`src/rtl/uart_rx_controller_pkg.sv`:
```
// Shared definitions for the UART receive controller.
// State encodings and framing constants.
package uart_rx_controller_pkg;

    // 5.76 MHz / 115200 baud = 50 clk per bit
    localparam int UART_CLKS_PER_BIT = 50;
    localparam int UART_DATA_BITS    = 8;

    typedef enum logic [2:0] {
        IDLE  = 3'd0,
        START = 3'd1,
        DATA  = 3'd2,
        STOP  = 3'd3,
        WRITE = 3'd4,
        BREAK = 3'd5
    } rx_state_t;

endpackage

```
`src/rtl/uart_rx_controller_sync.sv`:
```
// Two-flop synchroniser for an asynchronous input.
// Resets to 1 so an idle-high line reads idle.
module uart_rx_sync (
    input  logic clk,
    input  logic reset_b,
    input  logic d,
    output logic q
);

    logic meta;

    always_ff @(posedge clk or negedge reset_b) begin
        if (!reset_b) begin
            meta <= 1'b1;
            q    <= 1'b1;
        end else begin
            meta <= d;
            q    <= meta;
        end
    end

endmodule

```
`src/rtl/uart_rx_controller.sv`:
```
// 8N1 UART receiver: mid-bit sampling, stop-bit check,
// one-cycle FIFO write strobe and error pulses.
module uart_rx_controller
    import uart_rx_controller_pkg::*;
#(
    parameter int CLKS_PER_BIT = UART_CLKS_PER_BIT,
    parameter int CNT_W        = 6
) (
    input  logic       clk,
    input  logic       reset_b,
    input  logic       rx,
    input  logic       full,
    output logic [7:0] data_out,
    output logic       write_en,
    output logic       framing_error,
    output logic       overrun_error,
    output logic       busy
);

    localparam logic [CNT_W-1:0] HALF = CNT_W'(CLKS_PER_BIT / 2 - 1);
    localparam logic [CNT_W-1:0] LAST = CNT_W'(CLKS_PER_BIT - 1);

    rx_state_t                     state;
    logic                          rx_s;
    logic [CNT_W-1:0]              cnt;
    logic [2:0]                    bit_idx;
    logic [UART_DATA_BITS-1:0]     shift;

    uart_rx_sync u_sync (
        .clk     (clk),
        .reset_b (reset_b),
        .d       (rx),
        .q       (rx_s)
    );

    assign busy = (state != IDLE);

    always_ff @(posedge clk or negedge reset_b) begin
        if (!reset_b) begin
            state         <= IDLE;
            cnt           <= '0;
            bit_idx       <= '0;
            shift         <= '0;
            data_out      <= '0;
            write_en      <= 1'b0;
            framing_error <= 1'b0;
            overrun_error <= 1'b0;
        end else begin
            write_en      <= 1'b0;
            framing_error <= 1'b0;
            overrun_error <= 1'b0;
            cnt           <= cnt + CNT_W'(1);
            unique case (state)
                IDLE: begin
                    cnt     <= '0;
                    bit_idx <= '0;
                    if (!rx_s)
                        state <= START;
                end
                START: begin
                    if (cnt == HALF) begin
                        cnt   <= '0;
                        state <= rx_s ? IDLE : DATA;
                    end
                end
                DATA: begin
                    if (cnt == LAST) begin
                        cnt     <= '0;
                        shift   <= {rx_s, shift[7:1]};
                        bit_idx <= bit_idx + 3'd1;
                        if (bit_idx == 3'd7)
                            state <= STOP;
                    end
                end
                STOP: begin
                    if (cnt == LAST) begin
                        cnt <= '0;
                        if (!rx_s) begin
                            framing_error <= 1'b1;
                            state         <= BREAK;
                        end else if (full) begin
                            overrun_error <= 1'b1;
                            state         <= IDLE;
                        end else begin
                            data_out <= shift;
                            state    <= WRITE;
                        end
                    end
                end
                WRITE: begin
                    write_en <= 1'b1;
                    state    <= IDLE;
                end
                BREAK: begin
                    // a held-low line must not look like a new start bit
                    if (rx_s)
                        state <= IDLE;
                end
                default: state <= IDLE;
            endcase
        end
    end

endmodule

```
`config.mk`:
```
export PLATFORM = asap7
export DESIGN_NAME = uart_rx_controller
export DESIGN_NICKNAME = d
export VERILOG_FILES = /design/src/rtl/uart_rx_controller_pkg.sv /design/src/rtl/uart_rx_controller_sync.sv /design/src/rtl/uart_rx_controller.sv
export SDC_FILE = /design/constraint.sdc
export NUM_CORES = 1
export LEC_CHECK = 0
export BUFFER_PORTS_ARGS = -buffer_cell BUFx2_ASAP7_75t_R
export CORE_UTILIZATION = 59
export CORNER = WC
export DETAILED_ROUTE_END_ITERATION = 7
export PLACE_DENSITY = 0.81
export SYNTH_ARGS = -nofsm -noshare
export SYNTH_HDL_FRONTEND = slang
export SYNTH_SLANG_ARGS = --single-unit
```
`constraint.sdc`:
```
# times in ps, capacitances in fF
create_clock -name clk -period 550 [get_ports clk]
set_input_delay 55 -clock clk [delete_from_list [all_inputs] [get_ports clk]]
set_output_delay 55 -clock clk [all_outputs]
set_load 1 [all_outputs]
```
`asap7_excerpts/config.mk`:
```
# Some lines of asap7/config.mk
# A value set with ?= is a default, which the design's own settings replace.
export DONT_USE_CELLS          = *x1p*_ASAP7* *xp*_ASAP7*
export DONT_USE_CELLS          += SDF* ICG*
export MIN_ROUTING_LAYER       ?= M2
export MIN_CLK_ROUTING_LAYER   ?= M4
export MAX_ROUTING_LAYER       ?= M7
```
`asap7_excerpts/tech.lef`:
```
# Some lines of asap7/lef/asap7_tech_1x_201209.lef
LAYER M2
  TYPE ROUTING ;
  DIRECTION HORIZONTAL ;
  WIDTH 0.018 ;
  PITCH 0.045 0.036 ;
END M2
LAYER M3
  TYPE ROUTING ;
  DIRECTION VERTICAL ;
  PITCH 0.036 ;
  WIDTH 0.018 ;
END M3
LAYER M4
  TYPE ROUTING ;
  DIRECTION HORIZONTAL ;
  PITCH 0.048 ;
  WIDTH 0.024 ;
END M4
LAYER M5
  TYPE ROUTING ;
  DIRECTION VERTICAL ;
  PITCH 0.048 ;
  WIDTH 0.024 ;
END M5
LAYER M6
  TYPE ROUTING ;
  DIRECTION HORIZONTAL ;
  PITCH 0.064 ;
  WIDTH 0.032 ;
END M6
LAYER M7
  TYPE ROUTING ;
  DIRECTION VERTICAL ;
  PITCH 0.064 ;
  WIDTH 0.032 ;
  TYPE ROUTING ;
  DIRECTION VERTICAL ;
END M7
# Some lines of asap7/lef/asap7sc7p5t_28_R_1x_220121a.lef
SITE asap7sc7p5t
  CLASS CORE ;
  SIZE 0.054 BY 0.270 ;
END asap7sc7p5t
```
`asap7_excerpts/setRC.tcl`:
```
# Some lines of asap7/setRC.tcl
# kohm/um and fF/um, for estimates until the routed wires are extracted.
set_layer_rc -layer M2 -resistance 4.62311E-02 -capacitance 1.84542E-01
set_layer_rc -layer M3 -resistance 3.63251E-02 -capacitance 1.53955E-01
set_layer_rc -layer M4 -resistance 2.03083E-02 -capacitance 1.89434E-01
set_layer_rc -layer M5 -resistance 1.93005E-02 -capacitance 1.71593E-01
set_layer_rc -layer M6 -resistance 1.18619E-02 -capacitance 1.76146E-01
set_layer_rc -layer M7 -resistance 1.25311E-02 -capacitance 1.47030E-01
set_wire_rc -signal -resistance 3.23151E-02 -capacitance 1.73323E-01
set_wire_rc -clock -resistance 5.13971E-02 -capacitance 1.44549E-01
```
`asap7_excerpts/cells.lib`:
```
/* An excerpt, not the whole library; the values are those that the flow read. Cells: for some kinds
   of gate, the type with the most instances after synthesis of run 1. It also covers part of the
   worst setup path after layout of run 1. Delay tables are given for some arcs of that path. All
   files have the units and conditions of the first. Other cells, attributes and tables are omitted.
   */
/* asap7/lib/NLDM/asap7sc7p5t_INVBUF_RVT_SS_nldm_220122.lib.gz */
library (asap7sc7p5t_INVBUF_RVT_SS_nldm_211120) {
  delay_model : table_lookup;
  capacitive_load_unit (1,ff);
  leakage_power_unit : "1pW";
  time_unit : "1ps";
  voltage_unit : "1V";
  nom_temperature : 100;
  nom_voltage : 0.63;
  operating_conditions (PVT_0P63V_100C) {
    process : 1;
    temperature : 100;
    voltage : 0.63;
  }
  cell (INVx1_ASAP7_75t_R) {
    area : 0.04374;
    leakage_power () {
      value : 707.158;
    }
    pin (Y) {
      direction : output;
      function : "!A";
    }
    pin (A) {
      direction : input;
      capacitance : 0.578766;
    }
  }
}
/* asap7/lib/NLDM/asap7sc7p5t_OA_RVT_SS_nldm_211120.lib.gz */
library (asap7sc7p5t_OA_RVT_SS_nldm_211120) {
  lu_table_template (delay_template_7x7_x1) {
    variable_1 : input_net_transition;
    variable_2 : total_output_net_capacitance;
  }
  cell (OA21x2_ASAP7_75t_R) {
    area : 0.10206;
    pin (Y) {
      direction : output;
      function : "(A1 * B) + (A2 * B)";
      timing () {
        related_pin : "A2";
        timing_sense : positive_unate;
        timing_type : combinational;
        cell_rise (delay_template_7x7_x1) {
          index_1 ("5, 10, 20, 40, 80, 160, 320");
          index_2 ("1.44, 2.88, 5.76, 11.52, 23.04, 46.08, 92.16");
          values ( \
            "29.5848, 35.3592, 45.4641, 64.3641, 101.466, 175.329, 322.85", \
            "31.1378, 36.9426, 47.0642, 66.0335, 103.02, 176.994, 324.393", \
            "34.4244, 40.1702, 50.2731, 69.1992, 106.305, 180.182, 327.698", \
            "40.7443, 46.4653, 56.5357, 75.4078, 112.544, 186.43, 333.962", \
            "50.5105, 56.3339, 66.6191, 85.5884, 122.577, 196.467, 344.012", \
            "64.0367, 69.9439, 80.5234, 99.415, 136.62, 210.302, 357.714", \
            "82.2653, 89.0499, 99.8085, 118.842, 156.047, 230.186, 377.94" \
          );
        }
      }
    }
    pin (A1) {
      direction : input;
      capacitance : 0.513005;
    }
    pin (A2) {
      direction : input;
      capacitance : 0.542924;
    }
    pin (B) {
      direction : input;
      capacitance : 0.531608;
    }
  }
}
/* asap7/lib/NLDM/asap7sc7p5t_SEQ_RVT_SS_nldm_220123.lib */
library (asap7sc7p5t_SEQ_RVT_SS_nldm_220123) {
  cell (DFFASRHQNx1_ASAP7_75t_R) {
    area : 0.37908;
    leakage_power () {
      value : 4004.39;
    }
    pin (QN) {
      direction : output;
      function : "IQN";
    }
    pin (CLK) {
      direction : input;
      capacitance : 0.433982;
    }
    pin (D) {
      direction : input;
      capacitance : 0.527811;
    }
    pin (RESETN) {
      direction : input;
      capacitance : 0.704025;
    }
    pin (SETN) {
      direction : input;
      capacitance : 1.02641;
    }
    ff (IQN,IQNN) {
      clear : "!SETN";
      clocked_on : "CLK";
      next_state : "!D";
      preset : "!RESETN";
    }
  }
}
/* asap7/lib/NLDM/asap7sc7p5t_SIMPLE_RVT_SS_nldm_211120.lib.gz */
library (asap7sc7p5t_SIMPLE_RVT_SS_nldm_211120) {
  lu_table_template (delay_template_7x7_x1) {
    variable_1 : input_net_transition;
    variable_2 : total_output_net_capacitance;
  }
  cell (AND3x1_ASAP7_75t_R) {
    area : 0.08748;
    leakage_power () {
      value : 1507.8;
    }
    pin (Y) {
      direction : output;
      function : "(A * B * C)";
    }
    pin (A) {
      direction : input;
      capacitance : 0.548668;
    }
    pin (B) {
      direction : input;
      capacitance : 0.511133;
    }
    pin (C) {
      direction : input;
      capacitance : 0.510343;
    }
  }
  cell (AND4x2_ASAP7_75t_R) {
    area : 0.11664;
    pin (Y) {
      direction : output;
      function : "(A * B * C * D)";
      timing () {
        related_pin : "D";
        timing_sense : positive_unate;
        timing_type : combinational;
        cell_rise (delay_template_7x7_x1) {
          index_1 ("5, 10, 20, 40, 80, 160, 320");
          index_2 ("1.44, 2.88, 5.76, 11.52, 23.04, 46.08, 92.16");
          values ( \
            "52.18, 59.5983, 71.6266, 92.2873, 130.301, 204.508, 352.232", \
            "53.3875, 60.7908, 72.8452, 93.4644, 131.495, 205.703, 353.436", \
            "55.3168, 62.7108, 74.7944, 95.4031, 133.447, 207.67, 355.39", \
            "58.718, 66.1273, 78.1732, 98.7874, 136.822, 211.036, 358.762", \
            "64.6228, 72.1433, 84.1994, 104.797, 142.801, 217.028, 364.734", \
            "73.9392, 81.6914, 94.1264, 115.167, 153.459, 227.715, 375.447", \
            "88.4318, 96.5936, 109.505, 131.071, 169.801, 244.439, 392.273" \
          );
        }
      }
    }
    pin (A) {
      direction : input;
      capacitance : 0.551918;
    }
    pin (B) {
      direction : input;
      capacitance : 0.510145;
    }
    pin (C) {
      direction : input;
      capacitance : 0.506516;
    }
    pin (D) {
      direction : input;
      capacitance : 0.524189;
    }
  }
  cell (NAND2x1_ASAP7_75t_R) {
    area : 0.08748;
    leakage_power () {
      value : 1019.9;
    }
    pin (Y) {
      direction : output;
      function : "(!A) + (!B)";
    }
    pin (A) {
      direction : input;
      capacitance : 0.924899;
    }
    pin (B) {
      direction : input;
      capacitance : 0.924444;
    }
  }
  cell (NOR2x2_ASAP7_75t_R) {
    area : 0.1458;
    pin (Y) {
      direction : output;
      function : "(!A * !B)";
      timing () {
        related_pin : "B";
        timing_sense : negative_unate;
        timing_type : combinational;
        cell_rise (delay_template_7x7_x1) {
          index_1 ("5, 10, 20, 40, 80, 160, 320");
          index_2 ("1.44, 2.88, 5.76, 11.52, 23.04, 46.08, 92.16");
          values ( \
            "12.3459, 17.1051, 26.3921, 44.7847, 81.5403, 154.86, 301.297", \
            "13.7736, 18.5848, 27.926, 46.3576, 82.9721, 156.307, 302.844", \
            "16.6781, 21.4803, 30.8185, 49.2726, 85.8668, 159.17, 305.61", \
            "20.7427, 27.0768, 37.1449, 55.6709, 92.3044, 165.312, 311.849", \
            "25.6614, 34.1829, 47.7069, 68.4338, 105.231, 178.364, 324.004", \
            "31.064, 42.6619, 60.8391, 88.4123, 131.155, 204.422, 350.074", \
            "36.9558, 51.8464, 76.2493, 112.993, 170.197, 256.391, 402.976" \
          );
        }
      }
    }
    pin (A) {
      direction : input;
      capacitance : 1.81013;
    }
    pin (B) {
      direction : input;
      capacitance : 1.92722;
    }
  }
}
```
Word-level counts from Yosys, hierarchy flattened. Cells that the tools add are included.

Muxes and demuxes: 23. Equal/unequal tests: 14. Reductions and logical operators: 8. Bitwise operators: 1. Add/sub/neg operators: 2.

Operators with widths (count): 2-to-1 mux 3 bit (9); one-hot mux 6 bit (3 select lines) (1); one-hot mux 3 bit (5 select lines) (1); 2-to-1 mux 6 bit (2); != test 2 bit, second input constant (5); == test 3 bit, second input constant (3); 2-to-1 mux 1 bit (8); adder 6 x 1 -> 6 bit, second input constant (1); == test 3 x 2 -> 1 bit, second input constant (2); == test 6 x 5 -> 1 bit, second input constant (1); == test 6 bit, second input constant (1); one-hot mux 3 bit (2 select lines) (1); AND reduction 6 bit (1); AND reduction 2 bit (2); AND reduction 4 bit (1); adder 3 x 1 -> 3 bit, second input constant (1); == test 3 x 1 -> 1 bit, second input constant (1); logical NOT 3 bit (1); nonzero test 3 bit (1); 2-to-1 mux 2 bit (1); != test 2 x 1 -> 1 bit, second input constant (1); nonzero test 2 bit (1); OR reduction 2 bit (1); inverter 1 bit (1).

Output and inout bits: 12. Input bits: 4. Logic and storage cells: 58. Register bits after elaboration: 33.

Depth between registers and ports, before layout. Gate-level depths: netlist of run 1.

Depth in word-level cells: 4. Gate-level depth with buffers: 7. Depth with buffers taken out: 5.

Cells and area by module. From an unflattened synthesis of run 1, not the netlist that was laid out.

Cell total of the unflattened synthesis: 158. Area, all modules: 24.174 um^2.

Modules (own cells, without submodules): uart_rx_controller (times used 1, sequential area each 11.751 um^2, area an instance 23.226 um^2, cells an instance 153); uart_rx_sync (times used 1, sequential area each 0.758 um^2, area an instance 0.948 um^2, cells an instance 5).

Least setup slack after synthesis of run 1. No wires, ideal clock.

Kind: reg2reg. From: register state[1]. To: register data_out[0]. Setup slack: 146.6 ps. Stages on the path, launching flop included: 6. Setup time: 34.0 ps. Arrival: 369.4 ps. Period minus slack after synthesis: 403.4 ps. Buffers on the path: 1. Required time: 516.0 ps. Path through: DFFASRHQNx1 -> INVx1 -> AND2x2 -> AND5x2 -> BUFx12f -> OA21x2.

Cells in the longest elaborated chain, start to end: 2.

Ends and longest elaborated chain: start: declaration (line uart_rx_controller.sv:23) `rx_state_t state;`; start signal: assignment (line uart_rx_controller.sv:63) `state <= rx_s ? IDLE : DATA;`; == test 3 x 2 -> 1 bit (line uart_rx_controller.sv:53) `unique case (state)`; AND reduction 4 bit (no source line); end signal: assignment (line uart_rx_controller.sv:85) `data_out <= shift;`; end: declaration (line uart_rx_controller.sv:13) `output logic [7:0] data_out,`.

Every way passes these cells. A chain may end at the register's enable or synchronous reset.

Final worst setup path of run 1.
From: register cnt[0]. To: register data_out[3].

Cells in the longest elaborated chain, start to end: 2.

Ends and longest elaborated chain: start: declaration (line uart_rx_controller.sv:25) `logic [CNT_W-1:0] cnt;`; start signal: assignment (line uart_rx_controller.sv:52) `cnt <= cnt + CNT_W'(1);`; == test 6 bit (line uart_rx_controller.sv:76) `if (cnt == LAST) begin`; AND reduction 4 bit (no source line).

Every way passes these cells.

Cells and area after synthesis of run 1, for the excerpt's cell types.
Instances and area: DFFASRHQNx1 (count 33, total area 12.510 um^2); INVx1 (count 23, total area 1.006 um^2); NAND2x1 (count 16, total area 1.400 um^2); AND3x1 (count 14, total area 1.225 um^2); OA21x2 (count 13, total area 1.327 um^2); NOR2x2 (count 1, total area 0.146 um^2); AND4x2 (count 1, total area 0.117 um^2); other types (23) (count 55, total area 6.094 um^2); total (count 156, total area 23.824 um^2).

Slew, load and delay along the final worst setup path of run 1. Extracted parasitics: loads include the wires, and delays are computed at the effective capacitance, not at the whole load.

Kind: reg2reg. Clock arrival at the launching flip-flop: 75.2 ps.

Arcs: DFFASRHQNx1 (arc CLK to QN, transitions rise to fall, input wire delay 0.0 ps, slew at the input 45.5 ps, load 6.54 fF, arc delay 142.7 ps, output arrival 217.9 ps); NOR2x2 (arc B to Y, transitions fall to rise, input wire delay 0.3 ps, slew at the input 96.4 ps, load 0.58 fF, arc delay 21.3 ps, output arrival 239.5 ps); AND4x2 (arc D to Y, transitions rise to rise, input wire delay 0.0 ps, slew at the input 29.9 ps, load 9.37 fF, arc delay 88.5 ps, output arrival 328.1 ps); AND5x2 (arc D to Y, transitions rise to rise, input wire delay 1.7 ps, slew at the input 85.1 ps, load 13.44 fF, arc delay 115.4 ps, output arrival 445.1 ps); OA21x2 (arc A2 to Y, transitions rise to rise, input wire delay 1.4 ps, slew at the input 112.5 ps, load 0.89 fF, arc delay 53.8 ps, output arrival 500.3 ps).

Arrival: 500.3 ps. Required time: 598.7 ps. Setup slack: 98.4 ps.

==> results of run 1 <==
-- repair_timing --
action | CTS | global route
hold buffers | 3 | 0
hold endpoints to repair | 2 | 0
resized for setup | 0 | 0
-- worst max-delay path: cells and delay by family (launching register included) --
kind,cells,cell delay [ps]
flip-flops,1,143
AND/OR/NAND/NOR,3,225
AO/OA/AOI/OAI,1,54
-- metrics by stage --
stage                     setup slack (ps)  instance area [µm²]  hold slack (ps)  instances  utilization
after global routing                  87.3                 27.9             14.8        255        0.711
after CTS                              101                 27.9             13.3        255        0.711
final                                 98.4                 27.9             11.0        255        0.711
after floorplan                        147                 25.2             12.2        188            -
after detailed placement               107                 27.0             62.2        244        0.688
after global placement                 113                 27.0             62.0        244        0.688
-- routing by layer --
layer	GRT usage	vias to the layer above	part of all wire
M1	-	588	-
M2	0.157	841	0.36
M3	0.141	87	0.52
M4	0.0278	14	0.087
M5	0.0222	0	0.025
M6	0	0	0
M7	0	-	0
-- sequential cells by signal, summed over array words and instances (netlist names) --
name	count
u_sync.q	1
overrun_error	1
write_en	1
u_sync.meta	1
state	3
framing_error	1
data_out	8
cnt	6
shift	8
bit_idx	3
-- power by group through the flow --
stage                     clock (mW)  combinational [mW]  sequential [mW]
after global routing          0.0332              0.0320           0.0498
after detailed placement           0              0.0300           0.0505
after floorplan                    0              0.0327           0.0461
after CTS                     0.0322              0.0305           0.0492
final                         0.0316              0.0305           0.0492
after global placement             0              0.0296           0.0501
-- kinds of logic (layout without fill, tap and decap cells) --
group,count (synthesis),in the layout,share of synthesized area
simple gates,56,56,0.226
compound gates,36,36,0.163
flops,33,33,0.525
buf+inv,28,49,0.0698
xor+xnor,2,2,0.0135
other cells,1,33,0.00184
-- Yosys cell counts (3+ instances only) --
| cell | instances | area [µm²] |
|---|---|---|
| NAND2x1 | 16 | 1.40 |
| OA21x2 | 13 | 1.33 |
| INVx1 | 23 | 1.01 |
| AND2x2 | 8 | 0.700 |
| AND4x1 | 3 | 0.306 |
| OR3x1 | 5 | 0.437 |
| AND3x1 | 14 | 1.22 |
| AO21x1 | 7 | 0.612 |
| DFFASRHQNx1 | 33 | 12.5 |
| AOI21x1 | 9 | 1.05 |
-- final timing paths --
path | slack, ps | from | endpoint
min reg2reg | 71 | u_sync.meta | u_sync.q
min | 11 | reset_b | data_out[0]
max in group asynchronous | 429 | reset_b | u_sync.meta
max reg2reg | 98 | cnt[0] | data_out[3]
max | 98 | cnt[0] | data_out[3]
min in group clk | 25 | full | overrun_error
-- final cells by class --
type,count,share of cell area
multi-input cells,94,0.344
inverters,23,0.0361
tie cells,33,0.0517
repair buffers,18,0.0470
flip-flops and latches,33,0.448
clock inverters,1,0.00261
clock buffers,7,0.0219
well taps,46,0.0481
==> run_results.csv, run 1 <==
group,metric,value,unit
status,status,"finished clean",
timing,setup_viol,0,
synth,async_flop_share,1.00,
timing,worstMarginPinSlew,221,ps
setup_path,endpoint_kind,"register",
timing,fin_crit_sh,0.821,
power_and_ir_drop,comb_power_share,0.274,
die,die-height,8.35,µm
synth,synthCells,156,
layout,regArea,12.5,µm²
synth,ys_warn_count,1,
grt,grt_first_pass_wirelength,617,µm
power_and_ir_drop,switchingPower,40.9,µW
clock_network,postCtsSetupRepairBufs,0,
timing,rsz0062_at_grt,"false",
drt,routed-wl-m3,192,µm
power_and_ir_drop,power.internal,70.1,µW
clock_network,numCtsBuffers,5,
power_and_ir_drop,p_clk_frac,0.284,
grt,grt_max_degree,34,
layout,final_cell_mix,"33 x DFFASRHQNx1, 33 x TIEHIx1, 24 x BUFx2",
layout,num-fill-cells,200,
hold_path,hold_path_class,"in2async",
timing,skew,7.24,ps
die,die_area,69.8,µm²
job,maxCapViolations,0,
setup_path,crit_arrival,500,ps
setup_path,crit_path_start_kind,"register",
placement,io_buffers,15,
drt,routed_wl,366,µm
power_and_ir_drop,switching_share,0.367,
drt,vias,1530,
die,rows,23,
timing,max_freq,2.21,GHz
setup_path,cp_max_fo,16,
synth,ys_seq_area_frac,0.525,
clock_network,cts_tree,"built",
power_and_ir_drop,leakagePower,278,nW
timing,final.setup.tns,0,ps
power_and_ir_drop,totalPowerFinal,111,µW
setup_path,cp_slowest_cell,"DFFASRHQNx1",
clock_network,htreeDepth,2,
setup_path,crit_chain,"NOR2x2 > AND4x2 > AND5x2 > OA21x2",
power_and_ir_drop,seqPwrFrac,0.443,
setup_path,cp.required,599,ps
synth,syn_area_per_cell,0.153,µm²
power_and_ir_drop,powerDensity,3990,nW/µm²
die,start_util,0.607,
synth,yosys_register_bits,33,
die,io_pins,16,
synth,yosysUniqueCellTypes,30,
drt,drt_drc_violations_left,0,
layout,drive_gt1_frac,0.278,
timing,maxSlewHeadroom,0.309,
clock_network,clk_latency,76,ps
timing,drv_slew,0,
drt,drt_first_iter_violations,27,
drt,wl_m2,132,µm
synth,synth-main-ff-cell,"DFFASRHQNx1",
drt,wl_m4,32,µm
clock_network,clockRootBuffer,"BUFx2",
power_and_ir_drop,vdd_ir_drop_max,1.80,mV
timing,period_needed,452,ps
drt,wl_per_cell,1.44,µm
layout,antenna_cells,0,
die,core_area,39.2,µm²
layout,nNetsFinal,212,
layout,syn2layout_area_growth,17.1,%
drt,firstDrtPassIters,2,
timing,hold_viol,0,
placement,post-dp-hpwl,273,µm
clock_network,clkTransAtPathRegs,46,ps
setup_path,reg2regPathDepth,4,
drt,ant_nets,0,
die,die_x,8.35,µm
synth,netlist_area,23.8,µm²
grt,grt.total_usage,0.0706,
clock_network,cts.path.max_buffers,2,
layout,multi_input_area,9.61,µm²
setup_path,path_class,"reg2reg",
clock_network,cts_sinks,33,
drt,via_per_inst,6.00,
setup_path,slowest_delay,143,ps
grt,grt_overflow_total,0,
placement,place.gp.congestion,0.494,
grt,grt_pass1_vias,1415,
(Power assumes the default switching activity.)
==> inputs of run 2 (changes only) <==
--- a/config.mk
+++ b/config.mk
@@ -6,10 +6,10 @@
 export NUM_CORES = 1
 export LEC_CHECK = 0
 export BUFFER_PORTS_ARGS = -buffer_cell BUFx2_ASAP7_75t_R
-export CORE_UTILIZATION = 59
+export CORE_UTILIZATION = 53
 export CORNER = WC
 export DETAILED_ROUTE_END_ITERATION = 7
-export PLACE_DENSITY = 0.81
+export PLACE_DENSITY = 0.77
 export SYNTH_ARGS = -nofsm -noshare
 export SYNTH_HDL_FRONTEND = slang
 export SYNTH_SLANG_ARGS = --single-unit
==> constraint.sdc (replaced) <==
# times in ps, capacitances in fF
create_clock -name clk -period 390 [get_ports clk]
set_input_delay 39 -clock clk [delete_from_list [all_inputs] [get_ports clk]]
set_output_delay 39 -clock clk [all_outputs]
set_load 1 [all_outputs]
==> run 2 against run 1 <==
Clock-buffer cell count unchanged; highest routed layer unchanged; global-route usage up 0.54 points; hold slack worse by 5.1 ps.
==> run_results.csv, run 2 (synthesis gave the netlist of run 1 again) <==
group,metric,value,unit
status,status,"finished clean",
drt,drt_first_iter_violations,11,
layout,fin_util,0.700,
setup_path,endpoint_kind,"register",
drt,routed_wl,434,µm
clock_network,numCtsBuffers,5,
timing,worstMarginPinSlew,178,ps
die,core_area,43.0,µm²
timing,setup_viol,0,
die,die_area,75.8,µm²
placement,place.gp.congestion,0.513,
layout,final_cell_mix,"44 x BUFx2, 33 x DFFASRHQNx1, 33 x TIEHIx1",
grt,grt_first_pass_wirelength,721,µm
placement,post-dp-hpwl,326,µm
layout,nNetsFinal,239,
timing,fin_crit_sh,0.979,
setup_path,crit_arrival,456,ps
timing,final.setup.tns,0,ps
setup_path,path_class,"reg2reg",
timing,drv_slew,0,
setup_path,cp.required,464,ps
grt,grt_pass1_vias,1531,
drt,wl_per_cell,1.53,µm
placement,io_buffers,15,
drt,via_per_inst,6.01,
clock_network,htreeDepth,2,
clock_network,clockRootBuffer,"BUFx2",
timing,period_needed,382,ps
die,die-height,8.70,µm
timing,timing.final.ws_setup,8.11,ps
timing,hold_viol,0,
grt,grt_overflow_total,0,
grt,grt_max_degree,27,
power_and_ir_drop,leakagePower,326,nW
placement,place_ws,1.53,ps
timing,skew,7.00,ps
layout,final_area,30.1,µm²
clock_network,clkTransAtPathRegs,48,ps
drt,vias,1707,
layout,reg.largest.list,"data_out x8, shift x8, cnt x6",
drt,ant_nets,0,
die,die_x,8.70,µm
clock_network,cts.path.max_buffers,2,
drt,drt_drc_violations_left,0,
layout,antenna_cells,0,
grt,grt.total_usage,0.0760,
die,rows,24,
die,io_pins,16,
timing,maxSlewHeadroom,0.443,
layout,syn2layout_area_growth,26.4,%
placement,place_area,28.4,µm²
clock_network,clk_latency,78,ps
clock_network,cts_sinks,33,
hold_path,hold_path_class,"in2async",
die,start_util,0.554,
setup_path,crit_path_start_kind,"register",
power_and_ir_drop,vdd_ir_drop_max,1.46,mV
setup_path,cp_max_fo,6,
timing,max_freq,2.62,GHz
power_and_ir_drop,powerDensity,5660,nW/µm²
drt,firstDrtPassIters,2,
layout,drive_gt1_frac,0.364,
layout,final_common_cell,"BUFx2",
timing,rsz0062_at_grt,"false",
timing,worst_hold_slack,5.95,ps
clock_network,cts_tree,"built",
job,maxCapViolations,0,
-- run 2: final cells by class --
class | count | area, µm²
well taps | 48 | 1.40
multi-input cells | 94 | 9.61
repair buffers | 45 | 3.44
flip-flops and latches | 33 | 12.5
inverters | 23 | 1.02
clock buffers | 7 | 0.612
tie cells | 33 | 1.44
clock inverters | 1 | 0.0729
fillers | 218 | 12.9
-- run 2: per-stage QoR --
stage | cells | power (mW)
3_3_place_gp | 263 | 0.121
5_1_grt | 284 | 0.177
6_report | 284 | 0.170
4_1_cts | 278 | 0.168
2_1_floorplan | 188 | 0.111
3_5_place_dp | 263 | 0.122
-- run 2: worst max-delay path: stages, from the launching register on --
cell	delay, ps
DFFASRHQNx1	123
OR2x2	46
OR4x1	82
OR3x1	53
AO21x1	34
AO22x2	40
-- run 2: what timing repair did --
| action | in CTS | in global routing |
|---|---|---|
| hold buffers | 4 | 1 |
| resized for setup | 0 | 3 |
| setup endpoints to repair | 1 | 14 |
| cloned | 0 | 0 |
| endpoints found under the hold margin | 25 | 1 |
| setup buffers | 3 | 6 |
| pin swaps | 0 | 2 |
-- run 2: worst paths after layout --
kind | from | to | slack [ps] | cells after the start
worst max-delay path | cnt[5] | bit_idx[2] | 8 | 5
max in group asynchronous | reset_b | shift[5] | 256 | 3
worst max register to register | cnt[5] | bit_idx[2] | 8 | 5
worst min register to register | u_sync.meta | u_sync.q | 70 | 1
min in group clk | full | overrun_error | 7 | 3
worst min-delay path | reset_b | data_out[2] | 6 | 2
-- run 2: metal layers --
layer,wire length [µm],up-vias,share of wire,GRT usage
M6,0,0,0,0
M7,0,-,0,0
M1,-,642,-,-
M3,228,94,0.53,0.150
M2,155,953,0.36,0.165
M5,12,0,0.028,0.0283
M4,37,18,0.085,0.0276
-- run 2: power breakdown --
part	switching, mW	internal [mW]
logic	0.0314	0.0303
clock network	0.0261	0.0197
registers	0.00518	0.0574
==> inputs of run 3 (changes only) <==
--- a/config.mk
+++ b/config.mk
@@ -5,10 +5,10 @@
 export SDC_FILE = /design/constraint.sdc
 export NUM_CORES = 1
 export LEC_CHECK = 0
-export BUFFER_PORTS_ARGS = -buffer_cell BUFx2_ASAP7_75t_R
-export CORE_UTILIZATION = 53
+export CORE_UTILIZATION = 56
 export CORNER = WC
 export DETAILED_ROUTE_END_ITERATION = 7
+export DONT_BUFFER_PORTS = 1
 export PLACE_DENSITY = 0.77
 export SYNTH_ARGS = -nofsm -noshare
 export SYNTH_HDL_FRONTEND = slang
==> run 3 against run 2 <==
Fmax grew 0.28%; cell count shrank 7.0%; design area shrank 4.9%; clock power shrank 7.0%; combinational power shrank 6.9%; worst setup slack gained 1.1 ps; power shrank 4.1%; clock-buffer cell count shrank 2; critical endpoint is now bit_idx[1]; highest routed layer unchanged.
==> run_results.csv, run 3 (synthesis gave the netlist of run 1 again) <==
group,metric,value,unit
status,status,"finished clean",
setup_path,cp.required,465,ps
timing,drv_slew,0,
drt,routed_wl,382,µm
clock_network,clkTransAtPathRegs,56,ps
drt,topRoutingLayerUsed,"M5",
placement,place.gp.congestion,0.498,
placement,place_area,26.9,µm²
clock_network,clockRootBuffer,"BUFx2",
layout,syn2layout_area_growth,20.1,%
grt,grt_max_degree,34,
timing,rsz0062_at_grt,"false",
clock_network,clk_latency,79,ps
setup_path,endpoint_kind,"register",
clock_network,cts.path.max_buffers,2,
timing,setup_viol,0,
placement,post-dp-hpwl,285,µm
setup_path,crit_cells,6,
setup_path,cp_top_family,"simple AND/OR/NAND/NOR gates",
setup_path,crit_chain,"OR2x2 > OR4x1 > BUFx2 > AO21x1 > OAI21x1 > NAND2x1",
job,maxCapViolations,0,
power_and_ir_drop,powerDensity,5710,nW/µm²
drt,drt_drc_violations_left,0,
clock_network,cts_sinks,33,
timing,hold_viol,0,
layout,final_cell_mix,"33 x DFFASRHQNx1, 33 x TIEHIx1, 29 x BUFx2",
setup_path,crit_start,"cnt[5]",
setup_path,slowest_delay,125,ps
layout,final_area,28.6,µm²
drt,wl_per_cell,1.45,µm
drt,vias,1556,
setup_path,endpoint,"bit_idx[1]",
die,core_area,40.2,µm²
setup_path,cp_slowest_cell,"DFFASRHQNx1",
die,die-height,8.52,µm
timing,period_needed,381,ps
layout,num-fill-cells,193,
clock_network,numCtsBuffers,5,
die,io_pins,16,
drt,via_per_inst,5.89,
setup_path,worstReg2RegEnd,"bit_idx[1]",
setup_path,reg2regPathDepth,6,
grt,grt_overflow_total,0,
power_and_ir_drop,vdd_ir_drop_max,2.74,mV
setup_path,path_class,"reg2reg",
timing,timing.final.ws_setup,9.19,ps
setup_path,crit_path_start_kind,"register",
layout,antenna_cells,0,
layout,regArea,12.5,µm²
hold_path,hold_path_class,"in2async",
drt,drt_first_iter_violations,19,
drt,wl_m2,136,µm
timing,fin_crit_sh,0.976,
grt,grt_first_pass_wirelength,642,µm
grt,grt.total_usage,0.0733,
timing,max_freq,2.63,GHz
power_and_ir_drop,totalPowerFinal,163,µW
drt,firstDrtPassIters,2,
layout,drive_gt1_frac,0.312,
drt,ant_nets,0,
die,start_util,0.592,
layout,multi_input_area,9.61,µm²
die,rows,23,
layout,fin_util,0.711,
timing,maxSlewHeadroom,0.313,
die,die_area,72.6,µm²
placement,place_ws,-2.58,ps
setup_path,crit_arrival,456,ps
clock_network,htreeDepth,2,
setup_path,cp_max_fo,5,
timing,worst_hold_slack,14.5,ps
timing,skew,8.05,ps
drt,wl_m4,40,µm
setup_path,crit_buf_inv,1,
grt,grt_pass1_vias,1443,
clock_network,cts_tree,"built",
timing,worstMarginPinSlew,220,ps
power_and_ir_drop,leakagePower,287,nW
layout,reg.largest.list,"data_out x8, shift x8, cnt x6",
drt,routed-wl-m3,194,µm
layout,nNetsFinal,221,
setup_path,crit-reg2reg-launch,"cnt[5]",
setup_path,r2r_setup_slack,9,ps
die,die_x,8.52,µm
placement,io_buffers,0,
-- run 3: timing repair --
item,4_1_cts,5_1_grt
gates resized for setup,1,0
hold endpoints to repair,35,1
pin swaps,0,0
endpoints found under the setup margin,9,3
hold buffers,8,1
setup buffers,2,2
-- run 3: final cells by class --
class,instances,share of cell area
sequential,33,0.437
multi-input combinational,94,0.336
timing repair buffer,27,0.0723
tie,33,0.0504
tap,46,0.0469
inverter,23,0.0357
clock buffer,5,0.0127
clock inverter,3,0.00917
-- run 3: per-layer routing --
layer,up-vias,GRT usage
M1,606,-
M2,857,0.162
M3,80,0.144
M4,13,0.0319
M5,0,0.0223
M6,0,0
M7,-,0
-- run 3: power breakdown --
group	leakage, nW	switching [mW]	internal, mW
Combinational	214	0.0294	0.0280
Clock	8.96	0.0291	0.0136
Sequential	63.6	0.00567	0.0573
Total	287	0.0641	0.0990
-- run 3: worst min path at each step --
stage / start / endpoint / slack [ps]
floorplan: reset_b / u_sync.meta / -4
global placement: reset_b / u_sync.q / 0.8
CTS: rx / u_sync.meta / 1
detailed placement: reset_b / u_sync.q / 2
global route: reset_b / overrun_error / 15
finish: reset_b / cnt[5] / 14
-- run 3: per-stage QoR --
step	TNS, ps	cells
detailed placement	-15.0	243
global route	0	264
global placement	0	243
floorplan	0	188
finish	0	264
CTS	0	261
-- run 3: worst reg2reg max path, stage delays in order, from the launching register on --
cell	delay, ps
DFFASRHQNx1	125
OR2x2	47
OR4x1	81
BUFx2	45
AO21x1	39
OAI21x1	25
NAND2x1	17
